[src/rtl/reg_file.sv]
// Multi-entry register file: one byte-maskable write port, two registered read ports.
// Define REGFILE_BYPASS_EN for write-through forwarding on read/write address collisions.
module reg_file #(
    parameter int unsigned WIDTH   = 16,
    parameter int unsigned AW      = 3,
    parameter bit          ZERO_R0 = 1'b0
) (
    input  logic               clk,
    input  logic               res,
    input  logic               en,
    input  logic               we,
    input  logic [AW-1:0]      waddr,
    input  logic [WIDTH-1:0]   wdata,
    input  logic [WIDTH/8-1:0] wbe,
    input  logic               ren_a,
    input  logic [AW-1:0]      raddr_a,
    output logic [WIDTH-1:0]   rdata_a,
    input  logic               ren_b,
    input  logic [AW-1:0]      raddr_b,
    output logic [WIDTH-1:0]   rdata_b
);

    localparam int unsigned NB    = WIDTH / 8;
    localparam int unsigned DEPTH = 2 ** AW;

    logic [WIDTH-1:0] mem [DEPTH];
    logic [WIDTH-1:0] merged;
    logic             wr_act;
    logic [WIDTH-1:0] nxt_a;
    logic [WIDTH-1:0] nxt_b;

    // Post-write word: old entry with the enabled byte lanes replaced.
    always_comb begin
        merged = mem[waddr];
        for (int unsigned i = 0; i < NB; i++) begin
            if (wbe[i]) begin
                merged[8*i +: 8] = wdata[8*i +: 8];
            end
        end
    end

    assign wr_act = we && (wbe != '0) && !(ZERO_R0 && (waddr == '0));

    always_comb begin
        nxt_a = mem[raddr_a];
        nxt_b = mem[raddr_b];
`ifdef REGFILE_BYPASS_EN
        if (wr_act && (raddr_a == waddr)) begin
            nxt_a = merged;
        end
        if (wr_act && (raddr_b == waddr)) begin
            nxt_b = merged;
        end
`endif
        if (ZERO_R0 && (raddr_a == '0)) begin
            nxt_a = '0;
        end
        if (ZERO_R0 && (raddr_b == '0)) begin
            nxt_b = '0;
        end
    end

    always_ff @(posedge clk) begin
        if (!res) begin
            mem     <= '{default: '0};
            rdata_a <= '0;
            rdata_b <= '0;
        end else if (en) begin
            if (wr_act) begin
                mem[waddr] <= merged;
            end
            if (ren_a) begin
                rdata_a <= nxt_a;
            end
            if (ren_b) begin
                rdata_b <= nxt_b;
            end
        end
    end

endmodule

[config.mk]
export PLATFORM = asap7
export DESIGN_NAME = reg_file
export DESIGN_NICKNAME = d
export VERILOG_FILES = /design/src/rtl/reg_file.sv
export SDC_FILE = /design/constraint.sdc
export NUM_CORES = 1
export LEC_CHECK = 0
export ABC_AREA = 1
export BUFFER_PORTS_ARGS = -buffer_cell BUFx2_ASAP7_75t_R
export CAP_MARGIN = 20
export CORE_MARGIN = 1
export CORE_UTILIZATION = 45
export CORNER = TC
export CTS_CLUSTER_SIZE = 14
export DETAILED_ROUTE_END_ITERATION = 10
export PLACE_DENSITY = 0.73
export SLEW_MARGIN = 15
export SYNTH_ARGS = -nofsm -noshare
export SYNTH_HDL_FRONTEND = slang
export SYNTH_SLANG_ARGS = --single-unit
[constraint.sdc]
# times in ps, capacitances in fF
create_clock -name clk -period 275 [get_ports clk]
set_clock_uncertainty 20 [all_clocks]
set_input_delay 27.5 -clock clk [delete_from_list [all_inputs] [get_ports clk]]
set_output_delay 27.5 -clock clk [all_outputs]
set_load 5 [all_outputs]
[asap7_excerpts/config.mk]
# From asap7/config.mk (excerpt)
# A value set with ?= is a default, which the design's own settings replace.
export DONT_USE_CELLS          = *x1p*_ASAP7* *xp*_ASAP7*
export DONT_USE_CELLS          += SDF* ICG*
export IO_PLACER_H             ?= M4
export IO_PLACER_V             ?= M5
export PLACE_DENSITY ?= 0.60
export MIN_ROUTING_LAYER       ?= M2
export MIN_CLK_ROUTING_LAYER   ?= M4
export MAX_ROUTING_LAYER       ?= M7
[asap7_excerpts/tech.lef]
# From asap7/lef/asap7_tech_1x_201209.lef (excerpt)
LAYER M1
  TYPE ROUTING ;
  DIRECTION VERTICAL ;
  PITCH 0.036 ;
  WIDTH 0.018 ;
END M1
LAYER M2
  TYPE ROUTING ;
  DIRECTION HORIZONTAL ;
  WIDTH 0.018 ;
  PITCH 0.045 0.036 ;
END M2
LAYER M3
  TYPE ROUTING ;
  DIRECTION VERTICAL ;
  PITCH 0.036 ;
  WIDTH 0.018 ;
END M3
LAYER M4
  TYPE ROUTING ;
  DIRECTION HORIZONTAL ;
  PITCH 0.048 ;
  WIDTH 0.024 ;
END M4
LAYER M5
  TYPE ROUTING ;
  DIRECTION VERTICAL ;
  PITCH 0.048 ;
  WIDTH 0.024 ;
END M5
LAYER M6
  TYPE ROUTING ;
  DIRECTION HORIZONTAL ;
  PITCH 0.064 ;
  WIDTH 0.032 ;
END M6
LAYER M7
  TYPE ROUTING ;
  DIRECTION VERTICAL ;
  PITCH 0.064 ;
  WIDTH 0.032 ;
  TYPE ROUTING ;
  DIRECTION VERTICAL ;
END M7
# From asap7/lef/asap7sc7p5t_28_R_1x_220121a.lef (excerpt)
SITE asap7sc7p5t
  CLASS CORE ;
  SIZE 0.054 BY 0.270 ;
END asap7sc7p5t
[asap7_excerpts/setRC.tcl]
# From asap7/setRC.tcl (excerpt)
# kohm/um and fF/um, for estimates until the routed wires are extracted.
set_layer_rc -layer M2 -resistance 4.62311E-02 -capacitance 1.84542E-01
set_layer_rc -layer M3 -resistance 3.63251E-02 -capacitance 1.53955E-01
set_layer_rc -layer M4 -resistance 2.03083E-02 -capacitance 1.89434E-01
set_layer_rc -layer M5 -resistance 1.93005E-02 -capacitance 1.71593E-01
set_layer_rc -layer M6 -resistance 1.18619E-02 -capacitance 1.76146E-01
set_layer_rc -layer M7 -resistance 1.25311E-02 -capacitance 1.47030E-01
set_wire_rc -signal -resistance 3.23151E-02 -capacitance 1.73323E-01
set_wire_rc -clock -resistance 5.13971E-02 -capacitance 1.44549E-01
[asap7_excerpts/cells.lib]
/* Excerpt of the cell library that the flow read, with its values unchanged. Cells: for some kinds
   of gate, the type with the most instances after synthesis of run 1. It also covers part of the
   worst setup path after layout of run 1. Some of that path's arcs have their delay table, with
   only the index points near the path's slews and loads. The other tables are samples, cut to their
   first index points. All files have the units and conditions of the first. Everything else is left
   out. */
/* asap7/lib/NLDM/asap7sc7p5t_AO_RVT_TT_nldm_211120.lib.gz */
library (asap7sc7p5t_AO_RVT_TT_nldm_211120) {
  delay_model : table_lookup;
  capacitive_load_unit (1,ff);
  leakage_power_unit : "1pW";
  time_unit : "1ps";
  voltage_unit : "1V";
  nom_temperature : 25;
  nom_voltage : 0.7;
  operating_conditions (PVT_0P7V_25C) {
    process : 1;
    temperature : 25;
    voltage : 0.7;
  }
  lu_table_template (delay_template_7x7_x1) {
    variable_1 : input_net_transition;
    variable_2 : total_output_net_capacitance;
  }
  power_lut_template (power_template_7x7_x1) {
    variable_1 : input_transition_time;
    variable_2 : total_output_net_capacitance;
  }
  cell (AOI21x1_ASAP7_75t_R) {
    area : 0.11664;
    leakage_power () {
      value : 126.959;
    }
    pin (Y) {
      direction : output;
      function : "(!A1 * !B) + (!A2 * !B)";
      timing () {
        related_pin : "A2";
        timing_sense : negative_unate;
        timing_type : combinational;
        cell_rise (delay_template_7x7_x1) {
          index_1 ("20, 40, 80");
          index_2 ("0.36, 0.72");
          values ( \
            "12.4691, 14.1163", \
            "15.6743, 17.6764", \
            "20.0445, 22.7222" \
          );
        }
      }
      internal_power () {
        related_pin : "B";
        when : "(!A1 * !A2)";
        rise_power (power_template_7x7_x1) {
          index_1 ("5, 10");
          index_2 ("0.36, 0.72");
          values ( \
            "0.253657, 0.257604", \
            "0.247912, 0.252821" \
          );
        }
      }
    }
    pin (A1) {
      direction : input;
      capacitance : 1.11252;
    }
    pin (A2) {
      direction : input;
      capacitance : 0.963289;
    }
    pin (B) {
      direction : input;
      capacitance : 1.13437;
    }
  }
}
/* asap7/lib/NLDM/asap7sc7p5t_INVBUF_RVT_TT_nldm_220122.lib.gz */
library (asap7sc7p5t_INVBUF_RVT_TT_nldm_211120) {
  lu_table_template (delay_template_7x7_x1) {
    variable_1 : input_net_transition;
    variable_2 : total_output_net_capacitance;
  }
  cell (BUFx2_ASAP7_75t_R) {
    area : 0.0729;
    pin (Y) {
      direction : output;
      function : "A";
      timing () {
        related_pin : "A";
        timing_sense : positive_unate;
        timing_type : combinational;
        cell_rise (delay_template_7x7_x1) {
          index_1 ("20, 40, 80");
          index_2 ("1.44, 2.88");
          values ( \
            "22.2077, 25.515", \
            "27.6291, 31.04", \
            "34.9755, 38.488" \
          );
        }
      }
    }
    pin (A) {
      direction : input;
      capacitance : 0.534279;
    }
  }
  cell (INVx1_ASAP7_75t_R) {
    area : 0.04374;
    leakage_power () {
      value : 51.1588;
    }
    pin (Y) {
      direction : output;
      function : "!A";
    }
    pin (A) {
      direction : input;
      capacitance : 0.619928;
    }
  }
}
/* asap7/lib/NLDM/asap7sc7p5t_OA_RVT_TT_nldm_211120.lib.gz */
library (asap7sc7p5t_OA_RVT_TT_nldm_211120) {
  lu_table_template (delay_template_7x7_x1) {
    variable_1 : input_net_transition;
    variable_2 : total_output_net_capacitance;
  }
  cell (OAI21x1_ASAP7_75t_R) {
    area : 0.11664;
    pin (Y) {
      direction : output;
      function : "(!A1 * !A2) + (!B)";
      timing () {
        related_pin : "A2";
        timing_sense : negative_unate;
        timing_type : combinational;
        cell_fall (delay_template_7x7_x1) {
          index_1 ("20, 40");
          index_2 ("5.76, 11.52");
          values ( \
            "26.0543, 42.4635", \
            "30.9006, 47.2554" \
          );
        }
      }
    }
    pin (A1) {
      direction : input;
      capacitance : 1.1124;
    }
    pin (A2) {
      direction : input;
      capacitance : 0.952497;
    }
    pin (B) {
      direction : input;
      capacitance : 1.25069;
    }
  }
}
/* asap7/lib/NLDM/asap7sc7p5t_SIMPLE_RVT_TT_nldm_211120.lib.gz */
library (asap7sc7p5t_SIMPLE_RVT_TT_nldm_211120) {
  lu_table_template (delay_template_7x7_x1) {
    variable_1 : input_net_transition;
    variable_2 : total_output_net_capacitance;
  }
  cell (NAND2x1_ASAP7_75t_R) {
    area : 0.08748;
    leakage_power () {
      value : 91.2355;
    }
    pin (Y) {
      direction : output;
      function : "(!A) + (!B)";
    }
    pin (A) {
      direction : input;
      capacitance : 0.990183;
    }
    pin (B) {
      direction : input;
      capacitance : 0.990331;
    }
  }
  cell (NAND3x1_ASAP7_75t_R) {
    area : 0.16038;
    pin (Y) {
      direction : output;
      function : "(!A) + (!B) + (!C)";
      timing () {
        related_pin : "C";
        timing_sense : negative_unate;
        timing_type : combinational;
        cell_rise (delay_template_7x7_x1) {
          index_1 ("10, 20");
          index_2 ("0.72, 1.44");
          values ( \
            "15.9856, 19.0814", \
            "19.6811, 22.6392" \
          );
        }
      }
    }
    pin (A) {
      direction : input;
      capacitance : 1.29358;
    }
    pin (B) {
      direction : input;
      capacitance : 1.26033;
    }
    pin (C) {
      direction : input;
      capacitance : 1.208;
    }
  }
}
# == Cells and area after synthesis of run 1, for the excerpt's cell types ==
# synth_cells_by_type
cell,n,area_um2
NAND2x1,250,21.870
AOI21x1,218,25.428
INVx1,171,7.480
OAI21x1,160,18.662
NAND3x1,63,10.104
BUFx2,57,4.155
types not in the excerpt (21),527,86.372
all cells,1446,174.071

# == Cell delays on the worst setup path of the routed design of run 1 ==
# Extracted parasitics: loads include the wires, and delays are computed at the effective capacitance, not at the whole load.
# layout_launch
kind,register to register
launch_clk_at_ps,85.5
# layout_path_arcs
cell,pins,edge_in_out,wire_delay_in_ps,input_slew_ps,load_fF,cell_delay_ps
DFFHQNx1,CLK->QN,rise->fall,0.0,16.2,4.25,68.4
NAND2x1,A->Y,fall->rise,0.5,45.7,1.41,26.5
NAND3x1,C->Y,rise->fall,0.1,34.3,1.35,15.7
NAND3x1,C->Y,fall->rise,0.1,17.6,1.09,20.3
OAI21x1,A2->Y,rise->fall,0.1,22.9,9.24,36.1
AOI21x1,A2->Y,fall->rise,0.7,64.9,0.70,20.7
BUFx2,A->Y,rise->rise,0.1,22.2,0.64,20.9
# layout_capture
arrival_ps,295.8
required_ps,331.4
path_slack_ps,35.6

==> results of run 1 <==
## cells by family (layout without fill, tap and decap cells)
kind of cell | count (synthesis) | in the layout | synth area share [%]
flip-flops | 160 | 160 | 26.8
AO/OA/AOI/OAI | 625 | 625 | 38.3
AND/OR/NAND/NOR | 369 | 369 | 21.9
buffers and inverters | 292 | 377 | 13.0
## cell type report
type                            count  area [um^2]
Fill cell                        1938          196
Multi-Input combinational cell    994          105
Sequential cell                   160         46.7
Timing Repair Buffer              169         16.3
Inverter                          176         7.89
Clock buffer                       23         4.56
Tap cell                          144         4.20
Clock inverter                      9        0.816
## flip-flops by register name, indices dropped and copies added, names as in the netlist
signal / cells
rdata_a: 16
mem: 128
rdata_b: 16
## layer usage
metal | GRT usage (%) | up-vias | routed length (um)
M1 | - | 4889 | -
M2 | 24.3 | 6872 | 1480
M3 | 21.1 | 801 | 1990
M4 | 2.57 | 62 | 461
M5 | 1.41 | 0 | 53
M6 | 0 | 0 | 0
M7 | 0 | - | 0
## worst reg2reg max path: stages, from the launching register on
cell,delay (ps)
DFFHQNx1,68
NAND2x1,27
NAND3x1,16
NAND3x1,20
OAI21x1,36
AOI21x1,21
BUFx2,21
## placed cells by master, fill, tap and decap left out, drive strengths merged
cell type	instances
NAND2	253
AOI21	218
BUF	192
INV	185
AO21	183
OAI21	160
DFFHQN	160
OA21	64
NAND3	64
NOR2	32
OR2	16
AND2	4
## synth_stat cells, drive strengths merged
cell,instances,area share [%]
AND2,4,0.23
AO21,183,9.2
AOI21,218,15
BUF,116,8.5
DFFHQN,160,27
INV,176,4.5
NAND2,253,13
NAND3,64,6.0
NOR2,32,1.9
OA21,64,3.8
OAI21,160,11
OR2,16,0.95
## stage by stage
stage | cell area (um^2) | hold slack (ps) | std cells | setup WS [ps]
CTS | 185 | 0.173 | 1674 | 39.7
floorplan | 174 | 37.8 | 1446 | 42.0
detailed placement | 177 | 46.0 | 1609 | 9.60
finish | 185 | 2.12 | 1675 | 35.6
global placement | 177 | 46.2 | 1609 | 10.4
global route | 185 | 0.169 | 1675 | 30.9
## worst paths after layout
path	start	to	cells after the start
worst max-delay path	mem[105]	mem[121]	6
worst min-delay path	raddr_b[1]	rdata_b[8]	7
worst max register to register	mem[105]	mem[121]	6
worst min register to register	rdata_a[4]	rdata_a[4]	2
## power by group through the flow
| stage | Clock [mW] | Sequential, mW | Combinational (mW) |
|---|---|---|---|
| final | 0.646 | 0.733 | 0.410 |
| after global routing | 0.669 | 0.733 | 0.427 |
| after detailed placement | 0 | 0.757 | 0.400 |
| after global placement | 0 | 0.756 | 0.397 |
| after floorplan | 0 | 0.754 | 0.354 |
| after CTS | 0.647 | 0.733 | 0.409 |
==> flow_metrics.env, run 1 <==
export IMPL_status="complete, no violations"
export IMPL_cp_cell_sequence="NAND2x1, NAND3x1, NAND3x1, OAI21x1, AOI21x1, BUFx2"
export IMPL_rsz0062_at_grt="no"
export IMPL_cts_buffer_depth=2
export IMPL_synth_cells=1446
export IMPL_grt_start_max_net_pins=62
export IMPL_crit_top_cell="NAND3x1"
export IMPL_pwr_density_cell_nw_per_um2=9660
export IMPL_slew_headroom_pct=52.0
export IMPL_crit_required_ps=331
export IMPL_cts_made_buffers=17
export IMPL_portBuffers=64
export IMPL_clkLatencyLatePin_ps=87
export IMPL_synth_area_per_cell_um2=0.120
export IMPL_initial_core_util_pct=45.7
export IMPL_dr_pass1_iters=6
export IMPL_postCtsSetupBuffers=0
export IMPL_yosysUniqueCellTypes=27
export IMPL_fin_crit_ps=239
export IMPL_ys_seq_area_share_pct=26.8
export IMPL_clockRootBuffer="BUFx4"
export IMPL_hpwl_mm=2.89
export IMPL_io_pins=65
export IMPL_dieArea_um2=469
export IMPL_comb_power_share_pct=22.9
export IMPL_ys_ff_latch=160
export IMPL_cpMaxStageDelayCell="DFFHQNx1"
export IMPL_diodes=0
export IMPL_wl_per_cell_um=2.38
export IMPL_maxCapViolations=0
export IMPL_clock_sinks=160
export IMPL_cpPeakStageDelay_ps=68
export IMPL_core_area_um2=381
export IMPL_track_usage_pct=10.2
export IMPL_swShare_pct=31.7
export IMPL_setup_tns_ps=0
export IMPL_htreeDepth=4
export IMPL_totalPowerFinal_mw=1.79
export IMPL_start_kind="register"
export IMPL_worst_pin_slew_ps=154
export IMPL_cts_tree="built"
export IMPL_synth_warnings=1
export IMPL_num_vias=12624
export IMPL_netlist_area_um2=174
export IMPL_grt_pass1_vias=11264
export IMPL_area_growth_pct=6.40
export IMPL_dieHeight_um=21.7
export IMPL_critPathMaxFanout=8
export IMPL_drive_above_1_share_pct=20.0
export IMPL_grt_pass1_wl_mm=6.12
export IMPL_leakagePower_nw=157
export IMPL_min_period_over_period_pct=87.1
export IMPL_crit_type="register to register"
export IMPL_wl_mm=3.99
export IMPL_worst_setup_path_end_kind="register"
export IMPL_crit_family="flip-flops"
export IMPL_final_core_util_pct=48.6
export IMPL_setup_viol=0
export IMPL_grt_overflow=0
export IMPL_p_int_mw=1.22
export IMPL_slew_violations=0
export IMPL_via_per_inst=7.54
export IMPL_p_sw_mw=0.567
export IMPL_postRouteAntennaNets=0
export IMPL_finalHoldViolCount=0
export IMPL_ctsResizeCount=0
export IMPL_syn_nets=1479
export IMPL_cts_hold_buf=33
export IMPL_drc=0
export IMPL_max_vdd_ir_drop_v=0.00470
export IMPL_fmax_mhz=4180
export IMPL_die_w_um=21.7
export IMPL_seq_power_share_pct=40.9
export IMPL_r2r_slack_ps=36
export IMPL_path_clk_slew_ps=19
export IMPL_path_buf_inv=1
export IMPL_pwr_share_clk_pct=36.1
export IMPL_rows=72
export IMPL_place_gp_congestion=0.567
export IMPL_cp_arrival_ps=296
export IMPL_final_nets=1551
export IMPL_min_path_type="input pin to register"
export IMPL_drt_iter0_drc=266
No activity file was read; power rests on OpenSTA's default activity.
==> run 2, diff against run 1 <==
--- a/config.mk
+++ b/config.mk
@@ -8,6 +8,7 @@
 export ABC_AREA = 1
 export BUFFER_PORTS_ARGS = -buffer_cell BUFx2_ASAP7_75t_R
 export CAP_MARGIN = 20
+export CORE_ASPECT_RATIO = 1.75
 export CORE_MARGIN = 1
 export CORE_UTILIZATION = 45
 export CORNER = TC
==> run 2 against run 1 <==
Net effect: cell count up 1.8%; first-iteration DRC count is 15% lower; via count decreased by 1.8%.
==> flow_metrics.env, run 2 (synthesized netlist as in run 1, its figures left out) <==
export IMPL_clkLatencyLatePin_ps=81
export IMPL_grt_overflow=0
export IMPL_crit_type="register to primary output"
export IMPL_seq_power_share_pct=37.0
export IMPL_slew_headroom_pct=53.3
export IMPL_fin_area_um2=187
export IMPL_min_period_over_period_pct=84.1
export IMPL_postRouteAntennaNets=0
export IMPL_via_per_inst=7.27
export IMPL_setup_tns_ps=0
export IMPL_crit_start="rdata_b[3]"
export IMPL_rr_worst_depth=5
export IMPL_grt_pass1_vias=11276
export IMPL_totalPowerFinal_mw=1.99
export IMPL_max_vdd_ir_drop_v=0.00644
export IMPL_maxCapViolations=0
export IMPL_core_area_um2=384
export IMPL_critPathMaxFanout=2
export IMPL_path_clk_slew_ps=12
export IMPL_hpwl_mm=2.95
export IMPL_initial_core_util_pct=45.4
export IMPL_wl_per_cell_um=2.38
export IMPL_dpl_cell_area_um2=179
export IMPL_dr_pass1_iters=4
export IMPL_grt_start_max_net_pins=97
export IMPL_worst_setup_path_end_kind="primary output"
export IMPL_top_regs="mem x128, rdata_a x16, rdata_b x16"
export IMPL_htreeDepth=4
export IMPL_worst_pin_slew_ps=149
export IMPL_min_path_type="input pin to register"
export IMPL_drive_above_1_share_pct=19.0
export IMPL_num_vias=12397
export IMPL_cp_endpoint="rdata_b[3]"
export IMPL_portBuffers=64
export IMPL_rsz0062_at_grt="no"
export IMPL_ctsResizeCount=0
export IMPL_fmax_mhz=4330
export IMPL_area_growth_pct=7.70
export IMPL_fin_crit_ps=231
export IMPL_track_usage_pct=10.5
export IMPL_drt_iter0_drc=226
export IMPL_pwr_density_cell_nw_per_um2=10600
export IMPL_comb_power_share_pct=20.5
export IMPL_rr_endpoint="mem[14]"
export IMPL_setup_viol=0
export IMPL_dieHeight_um=28.0
export IMPL_cp_arrival_ps=184
export IMPL_r2r_slack_ps=46
export IMPL_reg2reg_from="mem[78]"
export IMPL_largest_register="mem"
export IMPL_finalHoldViolCount=0
export IMPL_final_cell_mix="NAND2x1, AOI21x1, AO21x1, INVx1"
export IMPL_place_gp_congestion=0.590
export IMPL_drc=0
export IMPL_p_sw_mw=0.584
export IMPL_cts_made_buffers=17
export IMPL_slew_violations=0
export IMPL_swShare_pct=29.3
export IMPL_final_common_cell="NAND2x1"
export IMPL_status="complete, no violations"
export IMPL_rows=96
export IMPL_cts_buffer_depth=2
export IMPL_cts_tree="built"
export IMPL_dieArea_um2=473
export IMPL_clock_sinks=160
export IMPL_leakagePower_nw=159
export IMPL_die_w_um=16.9
export IMPL_crit_required_ps=228
export IMPL_p_int_mw=1.41
export IMPL_start_kind="register"
export IMPL_pwr_share_clk_pct=42.5
export IMPL_diodes=0
export IMPL_clockRootBuffer="BUFx8"
export IMPL_grt_pass1_wl_mm=6.14
export IMPL_wl_mm=4.06
export IMPL_io_pins=65
export IMPL_largest_reg_flops=128
export IMPL_final_nets=1534
==> run 2: area by class of cell <==
cell class | count | area [um^2]
clock inverters | 4 | 0.394
well taps | 192 | 5.60
flip-flops and latches | 160 | 46.7
fillers | 1924 | 196
multi-input cells | 994 | 105
inverters | 176 | 7.89
clock buffers | 27 | 7.06
repair buffers | 152 | 15.1
==> run 2: critical path, cell delays in order, from the launching register on <==
cell      delay, ps
DFFHQNx1         53
INVx1            19
BUFx2            31
==> run 2: worst min-delay path by stage <==
stage | from | endpoint | slack (ps) | depth (start not counted)
floorplan | raddr_b[2] | rdata_b[13] | 38 | 4
global placement | res | mem[123] | 37 | 3
detailed placement | res | mem[123] | 37 | 3
CTS | wdata[11] | mem[75] | 0.05 | 4
global route | wdata[8] | mem[24] | 2 | 4
finish | en | rdata_a[12] | 3 | 4
==> run 2: stage by stage <==
step | std cells | hold slack, ps | setup WS [ps] | util (%)
floorplan | 1446 | 37.8 | 42.0 | -
global placement | 1655 | 37.1 | 15.9 | 46.6
detailed placement | 1655 | 36.9 | 13.5 | 46.6
CTS | 1704 | 0.0478 | 34.8 | 48.9
global route | 1705 | 1.71 | 33.9 | 48.9
finish | 1705 | 3.22 | 43.8 | 48.9
==> run 2: per-layer routing <==
layer | wire (um) | vias to the layer above | track usage (%)
M1 | - | 4854 | -
M2 | 1290 | 6851 | 20.7
M3 | 2320 | 625 | 24.8
M4 | 342 | 67 | 1.79
M5 | 102 | 0 | 2.81
M6 | 0 | 0 | 0
M7 | 0 | - | 0
==> run 2: power by group through the flow <==
stage | combinational [mW] | clock [mW] | sequential [mW]
finish | 0.408 | 0.848 | 0.737
floorplan | 0.354 | 0 | 0.754
detailed placement | 0.401 | 0 | 0.757
CTS | 0.406 | 0.853 | 0.738
global route | 0.423 | 0.873 | 0.738
global placement | 0.398 | 0 | 0.756
==> run 2: what timing repair did <==
action | in CTS | in global routing
endpoints found under the hold margin | 110 | 2
setup buffers | 0 | 0
hold buffers | 18 | 1
==> run 3, diff against run 2 <==
--- a/config.mk
+++ b/config.mk
@@ -5,7 +5,7 @@
 export SDC_FILE = /design/constraint.sdc
 export NUM_CORES = 1
 export LEC_CHECK = 0
-export ABC_AREA = 1
+export ABC_AREA = 0
 export BUFFER_PORTS_ARGS = -buffer_cell BUFx2_ASAP7_75t_R
 export CAP_MARGIN = 20
 export CORE_ASPECT_RATIO = 1.75
@@ -14,7 +14,7 @@
 export CORNER = TC
 export CTS_CLUSTER_SIZE = 14
 export DETAILED_ROUTE_END_ITERATION = 10
-export PLACE_DENSITY = 0.73
+export PLACE_DENSITY = 0.75
 export SLEW_MARGIN = 15
 export SYNTH_ARGS = -nofsm -noshare
 export SYNTH_HDL_FRONTEND = slang
==> constraint.sdc (replaced) <==
# times in ps, capacitances in fF
create_clock -name clk -period 190 [get_ports clk]
set_clock_uncertainty 20 [all_clocks]
set_input_delay 19 -clock clk [delete_from_list [all_inputs] [get_ports clk]]
set_output_delay 19 -clock clk [all_outputs]
set_load 5 [all_outputs]
==> run 3 against run 2 <==
Net effect: the run now ends with negative setup slack unresolved; sequential power grew 42%; largest cell class unchanged; critical path type is now register to register; highest routed layer unchanged; global-route usage grew 2.1 points; area after synthesis shrank 16%; synthesized cell count shrank 17%; clock power grew 50%; cell area shrank 1.8%; die area shrank 14%.
==> flow_metrics.env, run 3 <==
export IMPL_start_kind="register"
export IMPL_area_growth_pct=25.6
export IMPL_m4_length_um=486
export IMPL_ys_ff_latch=160
export IMPL_pwr_density_cell_nw_per_um2=15400
export IMPL_via_per_inst=7.76
export IMPL_top_regs="mem x128, rdata_a x16, rdata_b x16"
export IMPL_grt_overflow=0
export IMPL_fmax_mhz=4070
export IMPL_num_vias=12894
export IMPL_max_vdd_ir_drop_v=0.00849
export IMPL_drt_iter0_drc=387
export IMPL_yosysMostFrequentCell="OA211x2"
export IMPL_leakagePower_nw=202
export IMPL_grt_pass1_wl_mm=6.31
export IMPL_wl_mm=4.29
export IMPL_setup_slack_ps=-55.7
export IMPL_core_area_um2=323
export IMPL_min_path_type="input pin to register"
export IMPL_synth_area_per_cell_um2=0.122
export IMPL_min_period_over_period_pct=129
export IMPL_htreeDepth=4
export IMPL_cp_cell_sequence="BUFx3, NAND2x1, OA211x2, AO21x1, OR3x1, AO22x1"
export IMPL_slew_headroom_pct=70.4
export IMPL_slew_violations=0
export IMPL_critPathMaxFanout=3
export IMPL_wl_per_cell_um=2.58
export IMPL_postRouteAntennaNets=0
export IMPL_syn_nets=1238
export IMPL_finalHoldViolCount=0
export IMPL_dieHeight_um=25.9
export IMPL_wl_m2_mm=1.30
export IMPL_crit_family="compound AO/OA/AOI/OAI gates"
export IMPL_initial_core_util_pct=45.3
export IMPL_final_cell_mix="OA211x2, NAND2x1, BUFx3, DFFHQNx1, INVx1"
export IMPL_crit_type="register to register"
export IMPL_cp_arrival_ps=297
export IMPL_synth_warnings=1
export IMPL_largest_reg_flops=128
export IMPL_totalPowerFinal_mw=2.84
export IMPL_cpPeakStageDelay_ps=62
export IMPL_diodes=0
export IMPL_violations="negative setup slack"
export IMPL_synth_cells=1205
export IMPL_status="complete, but fails checks"
export IMPL_grt_start_max_net_pins=44
export IMPL_wl_m3_mm=2.38
export IMPL_hpwl_mm=3.09
export IMPL_clock_sinks=160
export IMPL_clkLatencyLatePin_ps=81
export IMPL_final_common_cell="OA211x2"
export IMPL_cpMaxStageDelayCell="DFFHQNx1"
export IMPL_cts_buffer_depth=2
export IMPL_fin_crit_ps=246
export IMPL_final_nets=1505
export IMPL_track_usage_pct=12.6
export IMPL_netlist_area_um2=147
export IMPL_crit_required_ps=241
export IMPL_synth_main_ff_cell="DFFHQNx1"
export IMPL_place_gp_congestion=0.602
export IMPL_portBuffers=64
export IMPL_rsz0062_at_grt="yes"
export IMPL_largest_register="mem"
export IMPL_final_core_util_pct=57.0
export IMPL_synth_common_cells="OA211x2, NAND2x1, DFFHQNx1, INVx1, AO21x1"
export IMPL_drc=0
export IMPL_synth_top_cell_area_share_pct=31.8
export IMPL_setup_viol=192
export IMPL_yosysUniqueCellTypes=22
export IMPL_cts_made_buffers=17
export IMPL_rows=88
export IMPL_highest_layer="M5"
export IMPL_worst_pin_slew_ps=94.9
export IMPL_worst_setup_path_end_kind="register"
export IMPL_maxCapViolations=0
export IMPL_dr_pass1_iters=4
export IMPL_dieArea_um2=405
export IMPL_grt_pass1_vias=11409
export IMPL_cts_tree="built"
export IMPL_synth_top_cell_by_area="DFFHQNx1"
export IMPL_ys_seq_area_share_pct=31.8
export IMPL_die_w_um=15.6
export IMPL_ys_top_cells_by_area="DFFHQNx1, OA211x2, NAND2x1, AO21x1, BUFx2"
export IMPL_async_flop_share_pct=0
export IMPL_path_clk_slew_ps=15
export IMPL_drive_above_1_share_pct=51.2
export IMPL_whs_ps=3.05
export IMPL_path_buf_inv=1
export IMPL_clockRootBuffer="BUFx8"
export IMPL_io_pins=65
[run 3: cell type report]
| type | count | area, um^2 |
|---|---|---|
| clock buffer | 28 | 7.45 |
| clock inverter | 4 | 0.335 |
| fill | 1606 | 139 |
| inverter | 111 | 5.00 |
| multi-input combinational | 827 | 85.6 |
| sequential | 160 | 46.7 |
| tap | 176 | 5.13 |
| timing repair buffer | 355 | 34.1 |
[run 3: path summary, 6_finish.rpt]
path                     from     endpoint  slack, ps  depth (start not counted)
hold reg to reg   rdata_a[11]  rdata_a[11]         45                          2
hold / removal     raddr_a[1]   rdata_a[6]          3                          5
setup / recovery      mem[10]  rdata_a[10]        -56                          6
setup reg to reg      mem[10]  rdata_a[10]        -56                          6
[run 3: timing repair]
action	in CTS	in global routing
resized for setup	45	2
setup endpoints to repair	192	192
pin swaps	68	37
hold endpoints to repair	160	0
setup buffers	14	7
hold buffers	25	0
[run 3: cell families (layout without fill, tap and decap cells)]
| kind of cell | Yosys count | after routing | share of synthesized area (%) |
|---|---|---|---|
| and+or+nand+nor | 363 | 363 | 22.0 |
| DFF | 160 | 160 | 31.8 |
| AOI/OAI and AO/OA | 464 | 464 | 36.3 |
| buffers and inverters | 218 | 498 | 9.86 |
[run 3: per-layer routing]
layer,track usage (%),vias up
M7,0,-
M6,0,0
M5,3.24,0
M4,2.70,115
M3,29.4,1008
M2,25.0,6949
M1,-,4822
[run 3: power breakdown]
part | internal (mW) | total (mW) | switching, mW
logic | 0.245 | 0.514 | 0.269
registers | 1.04 | 1.05 | 0.0104
clock network | 0.830 | 1.27 | 0.443
total | 2.11 | 2.84 | 0.723
[run 3: worst register-to-register path, delay by kind of cell, from the launching register on]
family,cells,stage delay [ps]
AO/OA/AOI/OAI,3,87
buffers and inverters,1,26
flip-flops,1,62
AND/OR/NAND/NOR,2,40
[run 3: per-stage QoR]
stage	std cells	instance area, um^2	worst slack (ps)	TNS (ps)
finish	1661	184	-55.7	-7285
detailed placement	1584	172	-76.2	-10474
CTS	1654	184	-55.2	-7131
floorplan	1205	149	-39.2	-5324
global route	1661	184	-61.2	-8107
global placement	1584	172	-73.9	-10202
